The PDK used here is IHP SG13G2 with a modified .lib file: the timing, capacitance and power values were changed, while the .lef, .gds and wire RC files are unchanged. All results below are for the modified .lib, and differ from what the original PDK gives.

$ cat src/rtl/pc_sequencer.sv
// Fetch-stage program-counter sequencer: trap / branch / deferred-branch / return-stack / sequential.
// Optional return-address stack is enabled with the PC_SEQUENCER_RAS_EN macro.
module pc_sequencer #(
    parameter int unsigned      PCLEN        = 32,
    parameter int unsigned      STEP         = 4,
    parameter logic [PCLEN-1:0] RESET_VECTOR = '0,
    parameter logic [PCLEN-1:0] TRAP_VECTOR  = PCLEN'(32'h80),
    parameter int unsigned      RAS_DEPTH    = 4
) (
    input  logic             clk,
    input  logic             rst,
    input  logic             stall,
    input  logic             trap,
    input  logic             branch_taken,
    input  logic [PCLEN-1:0] branch_target,
    input  logic             call,
    input  logic             ret,
    output logic [PCLEN-1:0] pc,
    output logic [PCLEN-1:0] pc_last,
    output logic [PCLEN-1:0] pc_plus,
    output logic             fetch_valid,
    output logic             misalign,
    output logic             pend_valid,
    output logic             ras_empty
);

    localparam logic [PCLEN-1:0] ALIGN_MASK = ~PCLEN'(STEP - 1);

    logic [PCLEN-1:0] tgt_aligned;
    logic             tgt_mis;
    logic [PCLEN-1:0] pend_tgt;
    logic             pend_call;
    logic             ras_pop;
    logic [PCLEN-1:0] ras_top;

    assign tgt_aligned = branch_target & ALIGN_MASK;
    assign tgt_mis     = |(branch_target & ~ALIGN_MASK);
    assign pc_plus     = pc + PCLEN'(STEP);

`ifdef PC_SEQUENCER_RAS_EN
    localparam int PW = (RAS_DEPTH > 1) ? $clog2(RAS_DEPTH) : 1;

    logic [PCLEN-1:0] ras_mem [RAS_DEPTH];
    logic [PW-1:0]    ras_wp;
    logic [PW:0]      ras_cnt;
    logic [PW-1:0]    ras_top_idx;
    logic             ras_push;

    assign ras_top_idx = ras_wp - PW'(1);
    assign ras_top     = ras_mem[ras_top_idx];
    assign ras_empty   = (ras_cnt == '0);

    // Stack activity mirrors the next-PC priority: only unstalled, non-trap cycles touch it.
    always_comb begin
        ras_push = 1'b0;
        ras_pop  = 1'b0;
        if (!rst && !trap && !stall) begin
            if (branch_taken)
                ras_push = call;
            else if (pend_valid)
                ras_push = pend_call;
            else
                ras_pop = ret && !ras_empty;
        end
    end

    // Circular buffer: pushing when full simply overwrites the oldest slot.
    always_ff @(posedge clk) begin
        if (rst) begin
            ras_wp  <= '0;
            ras_cnt <= '0;
        end else if (ras_push) begin
            ras_mem[ras_wp] <= pc_plus;
            ras_wp          <= ras_wp + PW'(1);
            if (ras_cnt != (PW+1)'(RAS_DEPTH))
                ras_cnt <= ras_cnt + (PW+1)'(1);
        end else if (ras_pop) begin
            ras_wp  <= ras_wp - PW'(1);
            ras_cnt <= ras_cnt - (PW+1)'(1);
        end
    end
`else
    logic unused_ras;

    assign ras_pop    = 1'b0;
    assign ras_top    = '0;
    assign ras_empty  = 1'b1;
    assign unused_ras = ^{ret, pend_call};
`endif

    always_ff @(posedge clk) begin
        if (rst) begin
            pc          <= RESET_VECTOR;
            pc_last     <= RESET_VECTOR;
            fetch_valid <= 1'b0;
            misalign    <= 1'b0;
            pend_valid  <= 1'b0;
            pend_tgt    <= '0;
            pend_call   <= 1'b0;
        end else begin
            fetch_valid <= 1'b1;
            misalign    <= 1'b0;
            if (trap) begin
                pc_last    <= pc;
                pc         <= TRAP_VECTOR;
                pend_valid <= 1'b0;
                pend_call  <= 1'b0;
            end else if (stall) begin
                // Deferred redirect: the newest branch seen during the stall wins.
                if (branch_taken) begin
                    pend_valid <= 1'b1;
                    pend_tgt   <= tgt_aligned;
                    pend_call  <= call;
                    misalign   <= tgt_mis;
                end
            end else if (branch_taken) begin
                pc_last    <= pc;
                pc         <= tgt_aligned;
                pend_valid <= 1'b0;
                pend_call  <= 1'b0;
                misalign   <= tgt_mis;
            end else if (pend_valid) begin
                pc_last    <= pc;
                pc         <= pend_tgt;
                pend_valid <= 1'b0;
                pend_call  <= 1'b0;
            end else if (ras_pop) begin
                pc_last <= pc;
                pc      <= ras_top;
            end else begin
                pc_last <= pc;
                pc      <= pc_plus;
            end
        end
    end

endmodule

$ cat config.mk
export PLATFORM = ihp-sg13g2
export DESIGN_NAME = pc_sequencer
export DESIGN_NICKNAME = d
export VERILOG_FILES = /design/src/rtl/pc_sequencer.sv
export SDC_FILE = /design/constraint.sdc
export NUM_CORES = 1
export LEC_CHECK = 0
export BUFFER_PORTS_ARGS = -buffer_cell sg13g2_buf_2
export CAP_MARGIN = 20
export CELL_PAD_IN_SITES_DETAIL_PLACEMENT = 0
export CELL_PAD_IN_SITES_GLOBAL_PLACEMENT = 2
export CORE_UTILIZATION = 35
export CTS_BUF_LIST = sg13g2_buf_4
export CTS_CLUSTER_DIAMETER = 40
export DETAILED_ROUTE_END_ITERATION = 8
export LIB_FILES = /design/modified/sg13g2_stdcell_typ_1p20V_25C.lib
export PLACE_DENSITY = 0.9
export SLEW_MARGIN = 20
export SYNTH_ARGS = -nofsm -noshare
export SYNTH_HDL_FRONTEND = slang
export SYNTH_SLANG_ARGS = --single-unit
$ cat constraint.sdc
create_clock -name clk -period 1.4 [get_ports clk]
set_input_delay 0.28 -clock clk [delete_from_list [all_inputs] [get_ports clk]]
set_output_delay 0.28 -clock clk [all_outputs]
set_load 0.02 [all_outputs]
$ cat ihp-sg13g2_excerpts/config.mk
# From ihp-sg13g2/config.mk (excerpt)
# A value set with ?= is a default, which the design's own settings replace.
export DONT_USE_CELLS += \
sg13g2_lgcp_1 \
sg13g2_sighold \
sg13g2_slgcp_1 \
sg13g2_dfrbp_2
export IO_PLACER_V ?= Metal2
export IO_PLACER_H ?= Metal3
export MIN_ROUTING_LAYER    ?= Metal2
export MAX_ROUTING_LAYER    ?= Metal5
$ cat ihp-sg13g2_excerpts/tech.lef
# From ihp-sg13g2/lef/sg13g2_tech.lef (excerpt)
LAYER Metal1
  TYPE ROUTING ;
  DIRECTION HORIZONTAL ;
  PITCH 0.42 ;
  WIDTH 0.16 ;
END Metal1
LAYER Metal2
  TYPE ROUTING ;
  DIRECTION VERTICAL ;
  PITCH 0.48 ;
  WIDTH 0.20 ;
END Metal2
LAYER Metal3
  TYPE ROUTING ;
  DIRECTION HORIZONTAL ;
  PITCH 0.42 ;
  WIDTH 0.20 ;
END Metal3
LAYER Metal4
  TYPE ROUTING ;
  DIRECTION VERTICAL ;
  PITCH 0.48 ;
  WIDTH 0.20 ;
END Metal4
LAYER Metal5
  TYPE ROUTING ;
  DIRECTION HORIZONTAL ;
  PITCH 0.42 ;
  WIDTH 0.20 ;
END Metal5
# From ihp-sg13g2/lef/sg13g2_stdcell.lef (excerpt)
SITE CoreSite
  CLASS CORE ;
  SIZE 0.48 BY 3.78 ;
END CoreSite
$ cat ihp-sg13g2_excerpts/setRC.tcl
# From ihp-sg13g2/setRC.tcl (excerpt)
# Resistance in kohm and capacitance in pF, per um of wire. Final timing uses extracted values instead.
set_layer_rc -layer Metal2 -resistance 2.53519E-03 -capacitance 1.69121E-04
set_layer_rc -layer Metal3 -resistance 1.54329E-03 -capacitance 1.82832E-04
set_layer_rc -layer Metal4 -resistance 6.31424E-04 -capacitance 1.66454E-04
set_layer_rc -layer Metal5 -resistance 6.84051E-04 -capacitance 8.57431E-05
set_wire_rc -signal -resistance 2.07259E-03 -capacitance 1.73072E-04
set_wire_rc -clock -resistance 2.48603E-03 -capacitance 1.44812E-04
$ cat ihp-sg13g2_excerpts/modified/cells.lib
/* modified .lib: these are not the original PDK's values */
/* Excerpt of the modified library that the flow read. It holds, for a selection of cell families,
   the type with the most total area after synthesis (run 1). It also covers part of the worst setup
   path after layout (run 1). Some of that path's arcs have their delay table, with only the index
   points near the path's slews and loads. Where several tables fit an arc's edges, the slowest sets
   its delay; tables that set no delay on this path are left out. Further tables are examples, with
   their first few index points only. Everything else is left out. */
/* /design/modified/sg13g2_stdcell_typ_1p20V_25C.lib (modified) */
library (sg13g2_stdcell_typ_1p20V_25C) {
  delay_model : table_lookup;
  capacitive_load_unit (1,pf);
  leakage_power_unit : "1pW";
  time_unit : "1ns";
  voltage_unit : "1V";
  nom_voltage : 1.2;
  power_lut_template (POWER_7x7ds1) {
    variable_1 : input_transition_time;
    variable_2 : total_output_net_capacitance;
  }
  lu_table_template (TIMING_DELAY_7x7ds1) {
    variable_1 : input_net_transition;
    variable_2 : total_output_net_capacitance;
  }
  power_lut_template (passive_POWER_7x1ds1) {
    variable_1 : input_transition_time;
  }
  cell (sg13g2_a21oi_1) {
    area : 9.072;
    cell_leakage_power : 106.464;
    pin (Y) {
      direction : "output";
      function : "!((A1*A2)+B1)";
      timing () {
        related_pin : "A1";
        timing_sense : negative_unate;
        timing_type : combinational;
        cell_rise (TIMING_DELAY_7x7ds1) {
          index_1 ("0.0186, 0.0966");
          index_2 ("0.001, 0.0234, 0.039");
          values ( \
            "0.0342444, 0.130453, 0.196177", \
            "0.0530329, 0.154148, 0.220182" \
          );
        }
      }
      internal_power () {
        related_pin : "B1";
        rise_power (POWER_7x7ds1) {
          index_1 ("0.0186, 0.0966, 0.174");
          index_2 ("0.001, 0.0234, 0.039");
          values ( \
            "0.00207249, 0.002486, 0.00244785", \
            "0.00201756, 0.00225601, 0.0023004", \
            "0.00215988, 0.00218527, 0.00224026" \
          );
        }
      }
    }
    pin (A1) {
      direction : "input";
      capacitance : 0.0036167;
      rise_capacitance : 0.0035831;
      fall_capacitance : 0.0036503;
    }
    pin (A2) {
      direction : "input";
      capacitance : 0.00365939;
      rise_capacitance : 0.00371498;
      fall_capacitance : 0.00360379;
    }
    pin (B1) {
      direction : "input";
      capacitance : 0.00345395;
      rise_capacitance : 0.00353856;
      fall_capacitance : 0.00336935;
    }
  }
  cell (sg13g2_and2_1) {
    area : 9.072;
    cell_leakage_power : 78.4377;
    pin (X) {
      direction : "output";
      function : "(A*B)";
      timing () {
        related_pin : "A";
        timing_sense : positive_unate;
        timing_type : combinational;
        cell_rise (TIMING_DELAY_7x7ds1) {
          index_1 ("0.0186, 0.0966, 0.174");
          index_2 ("0.001, 0.0234, 0.039");
          values ( \
            "0.0609937, 0.124275, 0.164482", \
            "0.0906082, 0.154785, 0.194922", \
            "0.110042, 0.174979, 0.215324" \
          );
        }
      }
    }
    pin (A) {
      direction : "input";
      capacitance : 0.00213575;
      rise_capacitance : 0.00213727;
      fall_capacitance : 0.00213422;
    }
    pin (B) {
      direction : "input";
      capacitance : 0.00213034;
      rise_capacitance : 0.00217518;
      fall_capacitance : 0.0020855;
    }
  }
  cell (sg13g2_buf_1) {
    area : 7.2576;
    cell_leakage_power : 82.7377;
    pin (X) {
      direction : "output";
      function : "A";
    }
    pin (A) {
      direction : "input";
      capacitance : 0.00221812;
      rise_capacitance : 0.00224688;
      fall_capacitance : 0.00218937;
    }
  }
  cell (sg13g2_buf_2) {
    area : 9.072;
    pin (X) {
      direction : "output";
      function : "A";
      timing () {
        related_pin : "A";
        timing_sense : positive_unate;
        timing_type : combinational;
        cell_fall (TIMING_DELAY_7x7ds1) {
          index_1 ("0.0186, 0.0966, 0.174");
          index_2 ("0.001, 0.0468");
          values ( \
            "0.0500591, 0.100506", \
            "0.0798095, 0.131322", \
            "0.0993692, 0.152444" \
          );
        }
      }
    }
    pin (A) {
      direction : "input";
      capacitance : 0.00256687;
      rise_capacitance : 0.00260974;
      fall_capacitance : 0.00252401;
    }
  }
  cell (sg13g2_dfrbpq_1) {
    area : 48.9888;
    cell_leakage_power : 520.726;
    pin (Q) {
      direction : "output";
      function : "IQ";
    }
    pin (CLK) {
      direction : "input";
      capacitance : 0.00304665;
      rise_capacitance : 0.00326629;
      fall_capacitance : 0.0027904;
      internal_power () {
        rise_power (passive_POWER_7x1ds1) {
          index_1 ("0.0186, 0.0966, 0.174");
          values ( \
            "0.0130352, 0.0125794, 0.0126105" \
          );
        }
      }
    }
    pin (D) {
      direction : "input";
      capacitance : 0.00156158;
      rise_capacitance : 0.00155048;
      fall_capacitance : 0.00157269;
    }
    pin (RESET_B) {
      direction : "input";
      capacitance : 0.00559533;
      rise_capacitance : 0.00560625;
      fall_capacitance : 0.00558622;
    }
    ff (IQ,IQN) {
      clear : "RESET_B'";
      clocked_on : "CLK";
      next_state : "D";
    }
  }
  cell (sg13g2_dfrbpq_2) {
    area : 50.8032;
    pin (Q) {
      direction : "output";
      function : "IQ";
      timing () {
        related_pin : "CLK";
        timing_sense : non_unate;
        timing_type : rising_edge;
        cell_rise (TIMING_DELAY_7x7ds1) {
          index_1 ("0.0186, 0.0966, 0.174");
          index_2 ("0.001, 0.0468");
          values ( \
            "0.145707, 0.208143", \
            "0.178374, 0.240803", \
            "0.200722, 0.263137" \
          );
        }
      }
    }
    pin (CLK) {
      direction : "input";
      capacitance : 0.00305697;
      rise_capacitance : 0.00327698;
      fall_capacitance : 0.00280028;
    }
    pin (D) {
      direction : "input";
      capacitance : 0.00156561;
      rise_capacitance : 0.00155466;
      fall_capacitance : 0.00157656;
    }
    pin (RESET_B) {
      direction : "input";
      capacitance : 0.00564379;
      rise_capacitance : 0.00565519;
      fall_capacitance : 0.0056343;
    }
    ff (IQ,IQN) {
      clear : "RESET_B'";
      clocked_on : "CLK";
      next_state : "D";
    }
  }
  cell (sg13g2_inv_1) {
    area : 5.4432;
    cell_leakage_power : 69.9336;
    pin (Y) {
      direction : "output";
      function : "!(A)";
      timing () {
        related_pin : "A";
        timing_sense : negative_unate;
        timing_type : combinational;
        cell_rise (TIMING_DELAY_7x7ds1) {
          index_1 ("0.0186, 0.0966");
          index_2 ("0.001, 0.0234, 0.039");
          values ( \
            "0.0164518, 0.0679175, 0.10251", \
            "0.0318667, 0.101903, 0.137874" \
          );
        }
      }
    }
    pin (A) {
      direction : "input";
      capacitance : 0.00249468;
      rise_capacitance : 0.0025397;
      fall_capacitance : 0.00244967;
    }
  }
  cell (sg13g2_mux2_1) {
    area : 18.144;
    cell_leakage_power : 206.925;
    pin (X) {
      direction : "output";
      function : "(!S*A0)+(S*A1)";
      timing () {
        related_pin : "A0";
        timing_sense : positive_unate;
        timing_type : combinational;
        cell_rise (TIMING_DELAY_7x7ds1) {
          index_1 ("0.0186, 0.0966");
          index_2 ("0.001, 0.0234, 0.039");
          values ( \
            "0.0575442, 0.108982, 0.141314", \
            "0.0834113, 0.135091, 0.167494" \
          );
        }
      }
    }
    pin (A0) {
      direction : "input";
      capacitance : 0.00322544;
      rise_capacitance : 0.00327469;
      fall_capacitance : 0.00317617;
    }
    pin (A1) {
      direction : "input";
      capacitance : 0.00334615;
      rise_capacitance : 0.0033952;
      fall_capacitance : 0.00329709;
    }
    pin (S) {
      direction : "input";
      capacitance : 0.00585836;
      rise_capacitance : 0.00591204;
      fall_capacitance : 0.00580467;
    }
  }
  cell (sg13g2_nand2_1) {
    area : 7.2576;
    cell_leakage_power : 64.9965;
    pin (Y) {
      direction : "output";
      function : "!(A*B)";
      internal_power () {
        related_pin : "B";
        rise_power (POWER_7x7ds1) {
          index_1 ("0.0186, 0.0966");
          index_2 ("0.001, 0.0234, 0.039");
          values ( \
            "0.00232096, 0.00249651, 0.00246714", \
            "0.00213945, 0.00233454, 0.00234072" \
          );
        }
      }
    }
    pin (A) {
      direction : "input";
      capacitance : 0.00297251;
      rise_capacitance : 0.00301547;
      fall_capacitance : 0.00292955;
    }
    pin (B) {
      direction : "input";
      capacitance : 0.00306746;
      rise_capacitance : 0.00318891;
      fall_capacitance : 0.00294601;
    }
  }
  cell (sg13g2_nand4_1) {
    area : 10.8864;
    pin (Y) {
      direction : "output";
      function : "!(A*B*C*D)";
      timing () {
        related_pin : "D";
        timing_sense : negative_unate;
        timing_type : combinational;
        cell_fall (TIMING_DELAY_7x7ds1) {
          index_1 ("0.0186, 0.0966, 0.174");
          index_2 ("0.001, 0.0234");
          values ( \
            "0.0622172, 0.195667", \
            "0.0815955, 0.217489", \
            "0.094875, 0.235077" \
          );
        }
      }
    }
    pin (A) {
      direction : "input";
      capacitance : 0.00295716;
      rise_capacitance : 0.00298954;
      fall_capacitance : 0.00292477;
    }
    pin (B) {
      direction : "input";
      capacitance : 0.00310065;
      rise_capacitance : 0.00320019;
      fall_capacitance : 0.0030011;
    }
    pin (C) {
      direction : "input";
      capacitance : 0.00311994;
      rise_capacitance : 0.00323257;
      fall_capacitance : 0.00300731;
    }
    pin (D) {
      direction : "input";
      capacitance : 0.00308932;
      rise_capacitance : 0.00321491;
      fall_capacitance : 0.00296374;
    }
  }
  cell (sg13g2_nor2_1) {
    area : 7.2576;
    cell_leakage_power : 61.3634;
    pin (Y) {
      direction : "output";
      function : "!(A+B)";
    }
    pin (A) {
      direction : "input";
      capacitance : 0.00334475;
      rise_capacitance : 0.0033134;
      fall_capacitance : 0.0033761;
    }
    pin (B) {
      direction : "input";
      capacitance : 0.00321097;
      rise_capacitance : 0.00329205;
      fall_capacitance : 0.00312987;
    }
  }
  cell (sg13g2_nor2_2) {
    area : 10.8864;
    pin (Y) {
      direction : "output";
      function : "!(A+B)";
      timing () {
        related_pin : "B";
        timing_sense : negative_unate;
        timing_type : combinational;
        cell_rise (TIMING_DELAY_7x7ds1) {
          index_1 ("0.0186, 0.0966, 0.174");
          index_2 ("0.001, 0.0234, 0.039, 0.0648");
          values ( \
            "0.0223638, 0.0715084, 0.104382, 0.158228", \
            "0.0371411, 0.0959342, 0.129546, 0.183769", \
            "0.0447451, 0.116361, 0.152946, 0.208662" \
          );
        }
      }
    }
    pin (A) {
      direction : "input";
      capacitance : 0.00638365;
      rise_capacitance : 0.00633336;
      fall_capacitance : 0.00643394;
    }
    pin (B) {
      direction : "input";
      capacitance : 0.00616475;
      rise_capacitance : 0.00632623;
      fall_capacitance : 0.00600326;
    }
  }
  cell (sg13g2_o21ai_1) {
    area : 9.072;
    cell_leakage_power : 132.972;
    pin (Y) {
      direction : "output";
      function : "!((A1+A2)*B1)";
      timing () {
        related_pin : "A1";
        timing_sense : negative_unate;
        timing_type : combinational;
        cell_rise (TIMING_DELAY_7x7ds1) {
          index_1 ("0.0186, 0.0966");
          index_2 ("0.001, 0.0234");
          values ( \
            "0.0401049, 0.134176", \
            "0.057209, 0.153619" \
          );
        }
      }
    }
    pin (A1) {
      direction : "input";
      capacitance : 0.00310183;
      rise_capacitance : 0.00318705;
      fall_capacitance : 0.00301661;
    }
    pin (A2) {
      direction : "input";
      capacitance : 0.00307335;
      rise_capacitance : 0.00324534;
      fall_capacitance : 0.00290137;
    }
    pin (B1) {
      direction : "input";
      capacitance : 0.00295286;
      rise_capacitance : 0.00303565;
      fall_capacitance : 0.00287007;
    }
  }
  cell (sg13g2_or2_1) {
    area : 9.072;
    cell_leakage_power : 103.406;
    pin (X) {
      direction : "output";
      function : "(A+B)";
      timing () {
        related_pin : "A";
        timing_sense : positive_unate;
        timing_type : combinational;
        cell_rise (TIMING_DELAY_7x7ds1) {
          index_1 ("0.0186, 0.0966");
          index_2 ("0.001, 0.0234, 0.039");
          values ( \
            "0.0360747, 0.0782982, 0.106095", \
            "0.0598595, 0.102418, 0.130249" \
          );
        }
      }
    }
    pin (A) {
      direction : "input";
      capacitance : 0.00244406;
      rise_capacitance : 0.00243471;
      fall_capacitance : 0.00245341;
    }
    pin (B) {
      direction : "input";
      capacitance : 0.00227415;
      rise_capacitance : 0.00232547;
      fall_capacitance : 0.00222282;
    }
  }
  cell (sg13g2_tiehi) {
    area : 7.2576;
    cell_leakage_power : 47.0335;
    pin (L_HI) {
      direction : "output";
      function : "1";
    }
  }
  cell (sg13g2_xnor2_1) {
    area : 14.5152;
    cell_leakage_power : 142.18;
    pin (Y) {
      direction : "output";
      function : "!(A^B)";
      timing () {
        related_pin : "A";
        timing_sense : positive_unate;
        timing_type : combinational;
        when : "B";
        cell_fall (TIMING_DELAY_7x7ds1) {
          index_1 ("0.0186, 0.0966");
          index_2 ("0.001, 0.0234, 0.039");
          values ( \
            "0.0583783, 0.137719, 0.190426", \
            "0.0875219, 0.167029, 0.219858" \
          );
        }
      }
    }
    pin (A) {
      direction : "input";
      capacitance : 0.00607153;
      rise_capacitance : 0.00610738;
      fall_capacitance : 0.00603569;
    }
    pin (B) {
      direction : "input";
      capacitance : 0.00549537;
      rise_capacitance : 0.00551838;
      fall_capacitance : 0.00547237;
    }
  }
}
(results with the modified .lib)
; ---- The excerpt's cells in the synthesized netlist (run 1)
[synth_cell_usage]
columns = lib_cell, n, area_um2
row1 = dfrbpq_1, 97, 4751.9
row2 = nand2_1, 160, 1161.2
row3 = a21oi_1, 93, 843.7
row4 = buf_1, 63, 457.2
row5 = o21ai_1, 37, 335.7
row6 = xnor2_1, 21, 304.8
row7 = nor2_1, 27, 196.0
row8 = nand4_1, 12, 130.6
row9 = buf_2, 10, 90.7
row10 = mux2_1, 5, 90.7
row11 = inv_1, 16, 87.1
row12 = and2_1, 9, 81.6
row13 = or2_1, 5, 45.4
row14 = nor2_2, 1, 10.9
row15 = tiehi, 1, 7.3
row16 = types not in the excerpt (17), 130, 1489.1
row17 = all cells, 687, 10083.9

; ---- Worst setup path after layout (run 1), arc by arc
; With extracted wires. A load is pins plus wire; the timer also models wire resistance, so a delay can differ from the table's value at that load.
[layout_path_start]
kind = flip-flop to output port
launch_clock_arrival_ns = 0.2522
[layout_arcs]
columns = lib_cell, pins, edge_in_out, wire_delay_in_ns, input_transition_ns, load_pF, cell_delay_ns, t_out_ns
row1 = dfrbpq_2, CLK to Q, rise to rise, 0.0000, 0.0457, 0.0232, 0.1871, 0.4394
row2 = buf_1, A to X, rise to rise, 0.0003, 0.0512, 0.0094, 0.0723, 0.5119
row3 = nand3_1, C to Y, rise to fall, 0.0002, 0.0388, 0.0142, 0.1081, 0.6201
row4 = buf_2, A to X, fall to fall, 0.0003, 0.1061, 0.0210, 0.1045, 0.7250
row5 = nor2_2, B to Y, fall to rise, 0.0003, 0.0376, 0.0331, 0.0978, 0.8231
row6 = buf_1, A to X, rise to rise, 0.0005, 0.1083, 0.0055, 0.0814, 0.9050
row7 = nand4_1, D to Y, rise to fall, 0.0001, 0.0283, 0.0066, 0.0981, 1.0032
row8 = xnor2_1, A to Y, fall to fall, 0.0000, 0.0940, 0.0067, 0.1067, 1.1100
row9 = buf_2, A to X, fall to fall, 0.0000, 0.0512, 0.0329, 0.0972, 1.2072
[layout_path_end]
t_arrival_ns = 1.2084
required_ns = 1.1200
slack_ns = -0.0884

(results with the modified .lib)
==> results of run 1 <==
==> final cells by class <==
type                    count  area, um2  area share
multi-input cells         497       4760       0.352
repair buffers            315       2710       0.201
tie cells                  98        711      0.0526
flip-flops and latches     97       4770       0.353
clock buffers              32        464      0.0344
inverters                  16       88.9     0.00658
==> cell families after synthesis <==
group | share of synthesized area
xor+xnor | 0.0417
mux | 0.00900
compound gates | 0.157
other cells | 0.000720
buf+inv | 0.0691
flops | 0.471
simple gates | 0.252
==> cell usage after synthesis, types with 8 or more instances <==
library cell,count,share of area
a21oi_1,93,0.084
a221oi_1,11,0.016
a22oi_1,14,0.015
and2_1,9,0.0081
buf_1,63,0.045
buf_2,10,0.0090
dfrbpq_1,97,0.47
inv_1,16,0.0086
nand2_1,160,0.12
nand2b_1,12,0.011
nand3_1,18,0.016
nand4_1,12,0.013
nor2_1,27,0.019
nor2b_1,8,0.0072
nor3_1,15,0.013
nor4_1,14,0.015
o21ai_1,37,0.033
xnor2_1,21,0.030
xor2_1,8,0.012
==> placed cells by master, fill, tap and decap left out, types with 15 or more instances in the layout <==
master,netlist,layout
o21ai_1,37,37
a21oi_1,93,92
nand2_1,160,154
buf_2,10,159
nand3_1,18,18
dfrbpq_1,97,85
buf_1,63,143
tiehi,1,98
nor2_1,27,24
buf_4,1,40
xnor2_1,21,21
inv_1,16,15
==> power groups by stage <==
stage	sequential [uW]	combinational, uW	clock [uW]
3_5_place_dp	4600	516	0
2_1_floorplan	4620	295	0
6_report	4560	528	1490
3_3_place_gp	4600	517	0
5_1_grt	4550	588	1630
4_1_cts	4550	525	1540
==> worst paths after layout <==
| check | from | endpoint | slack, ns | cells after the start |
|---|---|---|---|---|
| setup reg to reg | pc[8]$_SDFFE_PP0N_ | pc[13]$_SDFFE_PP0N_ | -0.05 | 17 |
| hold reg to reg | pc_last[0]$_SDFFE_PP0P_ | pc_last[0]$_SDFFE_PP0P_ | 0.24 | 2 |
| hold / removal | branch_target[30] | pend_tgt[30]$_SDFFE_PP0P_ | 0.16 | 3 |
| setup / recovery | pc[8]$_SDFFE_PP0N_ | pc_plus[17] | -0.09 | 8 |
==> routing by layer <==
| metal | part of all wire | vias to the layer above | GRT usage |
|---|---|---|---|
| Metal1 | - | 3028 | - |
| Metal5 | 0.00059 | - | 0 |
| Metal2 | 0.49 | 2532 | 0.196 |
| Metal4 | 0.031 | 2 | 0.000848 |
| Metal3 | 0.47 | 115 | 0.147 |
==> critical path, delay by kind of cell, from the launching register on <==
kind | cells | cell delay (ns)
xor gates and xnor gates | 1 | 0.11
buffers and inverters | 4 | 0.35
DFF | 1 | 0.19
and+or+nand+nor | 3 | 0.31
==> stage by stage <==
stage               setup slack, ns  power (uW)  utilization  TNS (ns)  std cells
floorplan                   0.00407        4910            -         0        784
global placement              0.119        5120        0.433         0        947
detailed placement            0.109        5120        0.433         0        947
CTS                         -0.0763        6620        0.472    -0.361       1040
global route                 -0.194        6780        0.480     -2.65       1055
finish                      -0.0884        6580        0.480    -0.636       1055
==> sequential cells by signal (all words and copies together), names as in the netlist <==
register	flops
pc	32
fetch_valid	1
pc_last	32
pend_valid	1
pend_tgt	30
misalign	1
==> repair_timing <==
action,4_1_cts,5_1_grt
gates resized for setup,29,30
cloned,0,0
setup endpoints to repair,22,27
setup buffers,61,21
pin swaps,25,17
==> summary.md, run 1 <==
| Metric | Value |
|---|---|
| Status | finished, violations left |
| Violated checks | fanout limit, setup timing |
| Worst-Skew Late Latency | 0.26 ns |
| Count of final setup violators | 14 |
| Gr usage total | 0.0849 |
| Global placer's final weighted congestion | 0.477 |
| Max FO, Critical Path | 6 |
| First-pass GRT wire length | 39800 um |
| IO Port Bufs | 135 |
| Synthesis Warnings | 1 |
| Post-route cell area | 13500 um2 |
| Min-delay worst type | primary input to flip-flop |
| Cell variety after synth | 32 |
| DR WL/cell | roughly 26 um |
| Crit end category | output pin |
| RSZ-0062 raised after global routing | yes |
| Die area | around 42000 um2 |
| Hold buffer count at cts | 0 |
| Drt pass-1 iters | 4 |
| Fin crit share | 1.06 |
| Fmax | between 600 and 700 MHz |
| Sequential area share after synthesis | 0.471 |
| Pins Over Slew Limit | 0 |
| Synth Register Bits | 97 |
| Metal3 WL post-DR | 12800 um |
| Tapcell Cnt | 0 |
| Sw frac | 0.164 |
| Clock-pin slew on the worst setup and hold paths | 0.05 ns |
| Post-Syn Instances | 687 |
| Die Span Y | 205 um |
| CORE AREA | 28200 um2 |
| Post-synth top flop | dfrbpq_1 |
| Initial Util | 0.358 |
| # diodes | 0 |
| Io pins | 139 |
| Row cnt | 44 |
| CTS tree | built |
| Fillers | 1782 |
| Clk pwr share | 0.227 |
| Vias per cell | 5.38 |
| Least-Margin Pin Slew | 0.232 ns |
| CP Data Required Time | 1.12 ns |
| Wl on Metal2 | about 13000 um |
| Sink Count | 97 |
| Setup CP Type | flip-flop to output pin |
| Share of layout cells above drive strength 1 | 0.226 |
| Hold Fails Final Rpt | 0 |
| CP startpoint kind | flip-flop |
| Slowest-stage cell, CP | dfrbpq_2 |
| Initial DRC count | between 200 and 300 |
| DR WL Metal4 | 845 um |
| Via Count | 5677 |
| Max clock buf depth | 2 |
| Crit path cell chain | buf_1, nand3_1, buf_2, nor2_2, buf_1, nand4_1, xnor2_1, buf_2 |
| Max-fanout violation count | 1 |
| CP max stage delay | ~0.19 ns |
| Mapped Avg Cell Area | roughly 15 um2 |
| Routed wire length | roughly 27000 um |
| Internal | 5500 uW |
| Tmin final | 1.49 ns |
| DP Area | 12200 um2 |
| Nets | about 1100 |
| GRT Residual Overflow | 0 |
| Initial antenna violation count | 0 |
| Routed Antenna Nets | 0 |
| Root Driver | buf_4 |
| Pin count of the biggest net entering global routing | 17 |
| Worst hold margin | ~0.16 ns |
| CTS Buf Count | 17 |
| Max cap viols | 0 |
| Logic pwr share | 0.080 |
| Arrival time worst endpoint | 1.21 ns |
| DR DRC count | 0 |
| Final clock skew | 0.00814 ns |
| Static Leak | 0.785 uW |
| Vias in the first global route | 5866 |
| Slew headroom | 0.908 |
| Deepest level of the CTS H-tree | 4 |
| Final worst setup slack | -0.0884 ns |
| HPWL Detailed | roughly 21000 um |
| Sequential Power Share | 0.693 |
| Psw | 1080 uW |
| Power per cell area | between 400 and 500 nW/um2 |
| Mapped Area | just over 10000 um2 |
| Peak supply drop | between 4000 and 5000 uV |
| Die X | 205 um |
| Area Overhead vs Synth | 34.0% |
Note: power is estimated with default switching activity, not from simulation.
==> inputs of run 2 (changes only) <==
SKIP_CTS_REPAIR_TIMING = 1   (was not set)
(results with the modified .lib)
==> run 2 against run 1 <==
Effect of this change:
- the run still ends with fanout limit, setup timing unresolved
- utilization down 0.82 points
- count of clock-buffer cells in the layout unchanged
- non-clock buffer count down 28
- via count down 1.6%
- register-to-register slack better by 0.09 ns
- clock skew down 0.00062 ns
- first-iteration DRC count down 2.1%
- critical path type unchanged
==> summary.md, run 2 (synthesized netlist as in run 1, its figures left out) <==
| Metric | Value |
|---|---|
| Max-fanout violation count | 1 (unchanged) |
| Max FO, Critical Path | 4 (-2) |
| Final worst setup slack | -0.0714 ns (+0.0170 ns) |
| Pins Over Slew Limit | 0 (unchanged) |
| Routed Antenna Nets | 0 (unchanged) |
| Pin count of the biggest net entering global routing | 17 (unchanged) |
| Final clock skew | 0.00752 ns (-0.000617 ns) |
| Hold Fails Final Rpt | 0 (unchanged) |
| Slew headroom | 0.908 (about the same) |
| # diodes | 0 (unchanged) |
| Row cnt | 44 (unchanged) |
| CTS Buf Count | 17 (unchanged) |
| Initial Util | 0.358 (unchanged) |
| Arrival time worst endpoint | 1.19 ns (-0.02 ns) |
| Fillers | 1806 (+1.3%) |
| Root Driver | buf_4 |
| Total Power | 6580 uW (about the same) |
| Die Span Y | 205 um (unchanged) |
| Stages on worst setup path | 8 (unchanged) |
| Drt pass-1 iters | 4 (unchanged) |
| Fin crit share | 1.05 (-0.0121) |
| Die X | 205 um (unchanged) |
| Area Overhead vs Synth | 31.7% |
| Max clock buf depth | 2 (unchanged) |
| FF-to-FF path depth | 15 (-2) |
| Share of layout cells above drive strength 1 | 0.226 (+0.000308) |
| Gr usage total | 0.0822 (-0.00263) |
| Tmin final | 1.47 ns (-0.0170 ns) |
| Static Leak | 0.792 uW (+0.96%) |
| Most common cell after layout, fill and taps aside | nand2_1 |
| Initial antenna violation count | 0 (unchanged) |
| Crit end category | output pin |
| HPWL Detailed | 21100 um (unchanged) |
| Power per cell area | 495 nW/um2 (+1.8%) |
| Global placer's final weighted congestion | 0.477 (unchanged) |
| Sink Count | 97 (unchanged) |
| Clock-pin slew on the worst setup and hold paths | 0.04 ns (about the same) |
| Slowest-stage cell, CP | dfrbpq_2 |
| Deepest level of the CTS H-tree | 4 (unchanged) |
| Die area | 41900 um2 (unchanged) |
| Worst Hold Depth | 3 (unchanged) |
| Violated checks | fanout limit, setup timing |
| RSZ-0062 raised after global routing | yes |
| CP max stage delay | 0.18 ns (about the same) |
| GRT Residual Overflow | 0 (unchanged) |
| Routed wire length | 26500 um (-2.0%) |
| Vias in the first global route | 5674 (-3.3%) |
| Delay-heaviest family, CP | simple AND/OR/NAND/NOR gates |
| First-pass GRT wire length | 38500 um (-3.3%) |
| IO Port Bufs | 135 (unchanged) |
| Commonest non-fill, non-tap cells in the layout | 154 x nand2_1, 153 x buf_2, 122 x buf_1, 98 x tiehi, 93 x a21oi_1 |
| Min-delay worst type | primary input to flip-flop |
| Crit path cell chain | and4_1, nand4_1, buf_4, nor4_2, nand4_1, buf_2, xnor2_1, buf_2 |
| Worst hold margin | 0.166 ns (+0.00226 ns) |
| Status | finished, violations left |
| Count of final setup violators | 6 (-8) |
| Fmax | 680 MHz (+1.2%) |
| CP startpoint kind | flip-flop |
| Via Count | 5586 (-1.6%) |
| Nets | 1053 (-2.6%) |
| Io pins | 139 (unchanged) |
| CORE AREA | 28200 um2 (unchanged) |
| DR WL/cell | 25.8 um (+0.67%) |
| Crit path buffers/inverters | 3 (-1) |
| Worst-Skew Late Latency | 0.25 ns (about the same) |
| CTS tree | built |
| Largest regs | pc (32), pc_last (32), pend_tgt (30) |
| Max cap viols | 0 (unchanged) |
| CP Data Required Time | 1.12 ns (about the same) |
| Vias per cell | 5.44 (+1.1%) |
| Initial DRC count | 282 (-2.1%) |
| Tapcell Cnt | 0 (unchanged) |
| Setup CP Type | flip-flop to output pin |
| DR DRC count | 0 (unchanged) |
| Peak supply drop | 4790 uV (-0.62%) |
| Least-Margin Pin Slew | 0.231 ns (-0.000999 ns) |
==> run 2: cell types whose count changed in the layout (fill, tap and decap cells not counted), sizes merged <==
cell / before / now
buf: 347 / 319
==> run 2: layout make-up <==
| class | count | area (um2) | area share |
|---|---|---|---|
| clock buffer | 32 | 464 | 0.0350 |
| inverter | 16 | 88.9 | 0.00669 |
| multi-input combinational | 497 | 4760 | 0.358 |
| sequential | 97 | 4780 | 0.360 |
| tie | 98 | 711 | 0.0536 |
| timing repair buffer | 287 | 2480 | 0.187 |
==> run 2: report_power, final <==
| part | switching (uW) | internal, uW |
|---|---|---|
| Clock | 708 | 787 |
| Sequential | 31.9 | 4520 |
| Combinational | 342 | 184 |
==> run 2: final timing paths <==
| check | from | slack [ns] | to |
|---|---|---|---|
| hold reg to reg | pc_last[0]$_SDFFE_PP0P_ | 0.24 | pc_last[0]$_SDFFE_PP0P_ |
| hold / removal | branch_target[30] | 0.17 | pend_tgt[30]$_SDFFE_PP0P_ |
| setup reg to reg | pc[3]$_SDFFE_PP0N_ | 0.04 | pc[19]$_SDFFE_PP0N_ |
| setup / recovery | pc[2]$_SDFFE_PP0N_ | -0.07 | pc_plus[30] |
==> run 2: per-stage QoR <==
step / instances / setup WS (ns) / area (um2) / util / setup TNS (ns)
final: 1027 / -0.0714 / 13300 / 0.471 / -0.208
after global routing: 1027 / -0.175 / 13300 / 0.471 / -1.59
after CTS: 979 / -0.177 / 12700 / 0.449 / -2.01
after detailed placement: 947 / 0.109 / 12200 / 0.433 / 0
after global placement: 947 / 0.119 / 12200 / 0.433 / 0
after floorplan: 784 / 0.00407 / 10800 / - / 0
==> run 2: metal layers <==
layer | GRT usage | vias to the layer above | share of wire | wire length (um)
Metal3 | 0.146 | 107 | 0.48 | 12700
Metal4 | 0 | 2 | 0.024 | 646
Metal5 | 0 | - | 0.00049 | 13
Metal1 | - | 2980 | - | -
Metal2 | 0.187 | 2497 | 0.50 | 13200
==> run 2: worst min-delay path, cell delays in order <==
cell	delay (ns)
buf_2	0.05
nand2_1	0.02
a21oi_1	0.03
==> inputs of run 3 (changes only) <==
ABC_AREA = 1   (was not set)
(results with the modified .lib)
==> run 3 against run 2 <==
Effect of this change:
- the flow still finishes with violations (fanout limit, setup timing)
- synthesized area shrank 16%
- clock skew is 0.0028 ns lower
- wire length shrank 19%
- clock power about the same
- via count down 18%
- final cell count fell by 18%
- fmax fell by 24%
- highest routed layer is now Metal4
- combinational power increased by 10%
==> summary.md, run 3 <==
| Metric | Value |
|---|---|
| Area Overhead vs Synth | 37.0% |
| Final worst setup slack | -0.544 ns (-0.472 ns) |
| Psw | 1110 uW (+2.5%) |
| Vias per cell | 5.41 (-0.60%) |
| Synth area leader | dfrbpq_1 |
| Cell Count, Final, Fillers Out | 846 (-18%) |
| Largest regs | pc (32), pc_last (32), pend_tgt (30) |
| Mapped Area | 8480 um2 (-16%) |
| Final clock skew | 0.00472 ns (-0.00279 ns) |
| Count of final setup violators | 29 (+23) |
| Worst-Skew Late Latency | 0.24 ns (about the same) |
| Min-delay worst type | primary input to flip-flop |
| Setup CP Type | flip-flop to output pin |
| Least-Margin Pin Slew | 0.212 ns (-0.0186 ns) |
| Synthesis Warnings | 1 (unchanged) |
| CP Data Required Time | 1.12 ns (about the same) |
| Fillers | 1434 (-21%) |
| Hold Fails Final Rpt | 0 (unchanged) |
| Max clock buf depth | 2 (unchanged) |
| Max-fanout violation count | 1 (unchanged) |
| Initial antenna violation count | 0 (unchanged) |
| Top cell type's share of synthesized area | 0.560 (+0.0890) |
| Max cap viols | 0 (unchanged) |
| CORE AREA | 23400 um2 (-17%) |
| Simple-gate area share of the yosys netlist | 0.0802 (-0.171) |
| Drt pass-1 iters | 4 (unchanged) |
| Sw frac | 0.166 (+0.00123) |
| Commonest non-fill, non-tap cells in the layout | 141 x buf_2, 103 x buf_1, 98 x tiehi, 93 x dfrbpq_1, 77 x o21ai_1 |
| Sequential Power Share | 0.694 (+0.002) |
| Mux cell area share after synthesis | 0 (-0.00900) |
| Total Power | 6690 uW (+1.8%) |
| Row cnt | 40 (-9.1%) |
| Root Driver | buf_4 |
| Routed wire length | 21400 um (-19%) |
| IO Port Bufs | 135 (unchanged) |
| Fin crit share | 1.39 (+0.337) |
| Most common cell after layout, fill and taps aside | buf_2 |
| Gr usage total | 0.0780 (-0.00423) |
| Tmin final | 1.94 ns (+0.472 ns) |
| RSZ-0062 raised after global routing | yes |
| DR WL/cell | 25.3 um (-2.0%) |
| Post-synthesis xor/xnor area fraction | 0.0257 (-0.0161) |
| CP startpoint kind | flip-flop |
| Deepest level of the CTS H-tree | 4 (unchanged) |
| Crit end category | output pin |
| Synth cell count leaders | 97 x dfrbpq_1, 77 x o21ai_1, 73 x a21oi_1 |
| Wl on Metal2 | 11200 um (-15%) |
| DR DRC count | 0 (unchanged) |
| Post-placement cell count | 803 (-15%) |
| Initial Util | 0.362 (+0.00400) |
| Pin count of the biggest net entering global routing | 17 (unchanged) |
| Slew headroom | 0.915 (+0.00742) |
| # diodes | 0 (unchanged) |
| Clock-pin slew on the worst setup and hold paths | 0.04 ns (about the same) |
| Tapcell Cnt | 0 (unchanged) |
| Metal3 WL post-DR | 9540 um (-25%) |
| Max FO, Critical Path | 2 (-2) |
| Die area | 36400 um2 (-13%) |
| Synth Register Bits | 97 (unchanged) |
| Io pins | 139 (unchanged) |
| GRT Residual Overflow | 0 (unchanged) |
| Global placer's final weighted congestion | 0.525 (+10%) |
| Worst hold margin | 0.152 ns (-0.0137 ns) |
| Initial DRC count | 264 (-6.4%) |
| CTS tree | built |
| Compound-gate portion of the synthesized area | 0.252 (+0.0957) |
| Peak supply drop | 18000 uV (+280%) |
| Internal | 5580 uW (+1.6%) |
| Area contributors post-synth | dfrbpq_1 56%, a221oi_1 9.1%, o21ai_1 8.2% |
| Sink Count | 97 (unchanged) |
| Status | finished, violations left |
| DR WL Metal4 | 682 um (+5.6%) |
| CTS Buf Count | 17 (unchanged) |
| HPWL Detailed | 17700 um (-16%) |
| Mapped Avg Cell Area | 16.8 um2 (+14%) |
| Sequential area share after synthesis | 0.560 (+0.0890) |
| Post-Syn Instances | 506 (-26%) |
| Power per cell area | 576 nW/um2 (+16%) |
| Logic pwr share | 0.087 (+0.007) |
| Largest family of logic cells by synthesized area | compound AO/OA/AOI/OAI gates |
| Via Count | 4574 (-18%) |
| First-pass GRT wire length | 31800 um (-17%) |
| Routed Antenna Nets | 0 (unchanged) |
| Pins Over Slew Limit | 0 (unchanged) |
| Fmax | 514 MHz (-24%) |
| Vias in the first global route | 4680 (-18%) |
| Die Span Y | 191 um (-6.9%) |
| Clk pwr share | 0.220 (-0.007) |
| Static Leak | 0.649 uW (-18%) |
| Cell variety after synth | 22 (-31%) |
| Share of layout cells above drive strength 1 | 0.252 (+0.0259) |
| Most common cell in the synthesized netlist | dfrbpq_1 |
| Violated checks | fanout limit, setup timing |
| Die X | 191 um (-6.9%) |
| Nets | 872 (-17%) |
| Post-synth top flop | dfrbpq_1 |
| Arrival time worst endpoint | 1.66 ns (+0.47 ns) |
## run 3: changes by cell type in the layout (fill, tap and decap cells not counted), moves of 9 or more
cell	delta
nand2_1	-127
inv_1	+53
a221oi_1	+42
o21ai_1	+40
a21oi_1	-24
buf_1	-19
nor2_1	-17
nand3_1	-14
a22oi_1	-13
buf_2	-12
nor3_1	-11
dfrbpq_1	+10
dfrbpq_2	-10
nor4_2	-9
## run 3: layer usage
metal	part of all wire	global-route usage	vias up
Metal4	0.032	0.00270	0
Metal2	0.52	0.189	2068
Metal3	0.45	0.127	81
Metal5	0	0	-
Metal1	-	-	2425
## run 3: power groups by stage
stage / Clock (uW) / Combinational [uW] / Sequential [uW]
global placement: 0 / 560 / 4690
finish: 1470 / 581 / 4640
CTS: 1510 / 569 / 4640
floorplan: 0 / 270 / 4740
detailed placement: 0 / 566 / 4700
global route: 1620 / 643 / 4640
## run 3: through the flow
step / setup WS, ns / setup TNS [ns] / util / instance area [um2]
final: -0.544 / -7.54 / 0.496 / 11600
after global routing: -0.701 / -12.43 / 0.496 / 11600
after CTS: -0.569 / -8.07 / 0.486 / 11400
after detailed placement: -0.291 / -3.62 / 0.467 / 10900
after global placement: -0.254 / -2.80 / 0.467 / 10900
after floorplan: -0.572 / -8.49 / - / 9210
## run 3: final cells by class
type	instances	area, um2	share of cell area
flip-flops and latches	97	4760	0.410
multi-input cells	297	3110	0.268
repair buffers	251	2180	0.188
tie cells	98	711	0.0612
clock buffers	32	464	0.0400
inverters	71	392	0.0337
## run 3: final timing paths
check	endpoint	cells after the start	slack, ns	from
max	pc_plus[31]	14	-0.54	pc[3]$_SDFFE_PP0N_
min	pc[7]$_SDFFE_PP0P_	2	0.15	rst
max reg2reg	pc[27]$_SDFFE_PP0N_	17	-0.16	pc[3]$_SDFFE_PP0N_
min reg2reg	pend_tgt[19]$_SDFFE_PP0P_	2	0.24	pend_tgt[19]$_SDFFE_PP0P_
## run 3: logic make-up (layout without fill, tap and decap cells)
family	Yosys count	count (layout)
flops	97	97
simple gates	78	78
buf+inv	111	354
compound gates	204	204
xor+xnor	15	15
other cells	1	98
## run 3: critical path, stage by stage, from the launching register on
cell and delay, ns:
dfrbpq_2 0.17, nand2_2 0.04, nor3_2 0.06, nand4_1 0.11, nor3_2 0.08, nand4_1 0.11, nor3_2 0.08, nand4_1 0.11
nor3_2 0.10, nand4_1 0.14, nor3_2 0.09, buf_1 0.08, nand4_1 0.08, and2_2 0.11, buf_8 0.06
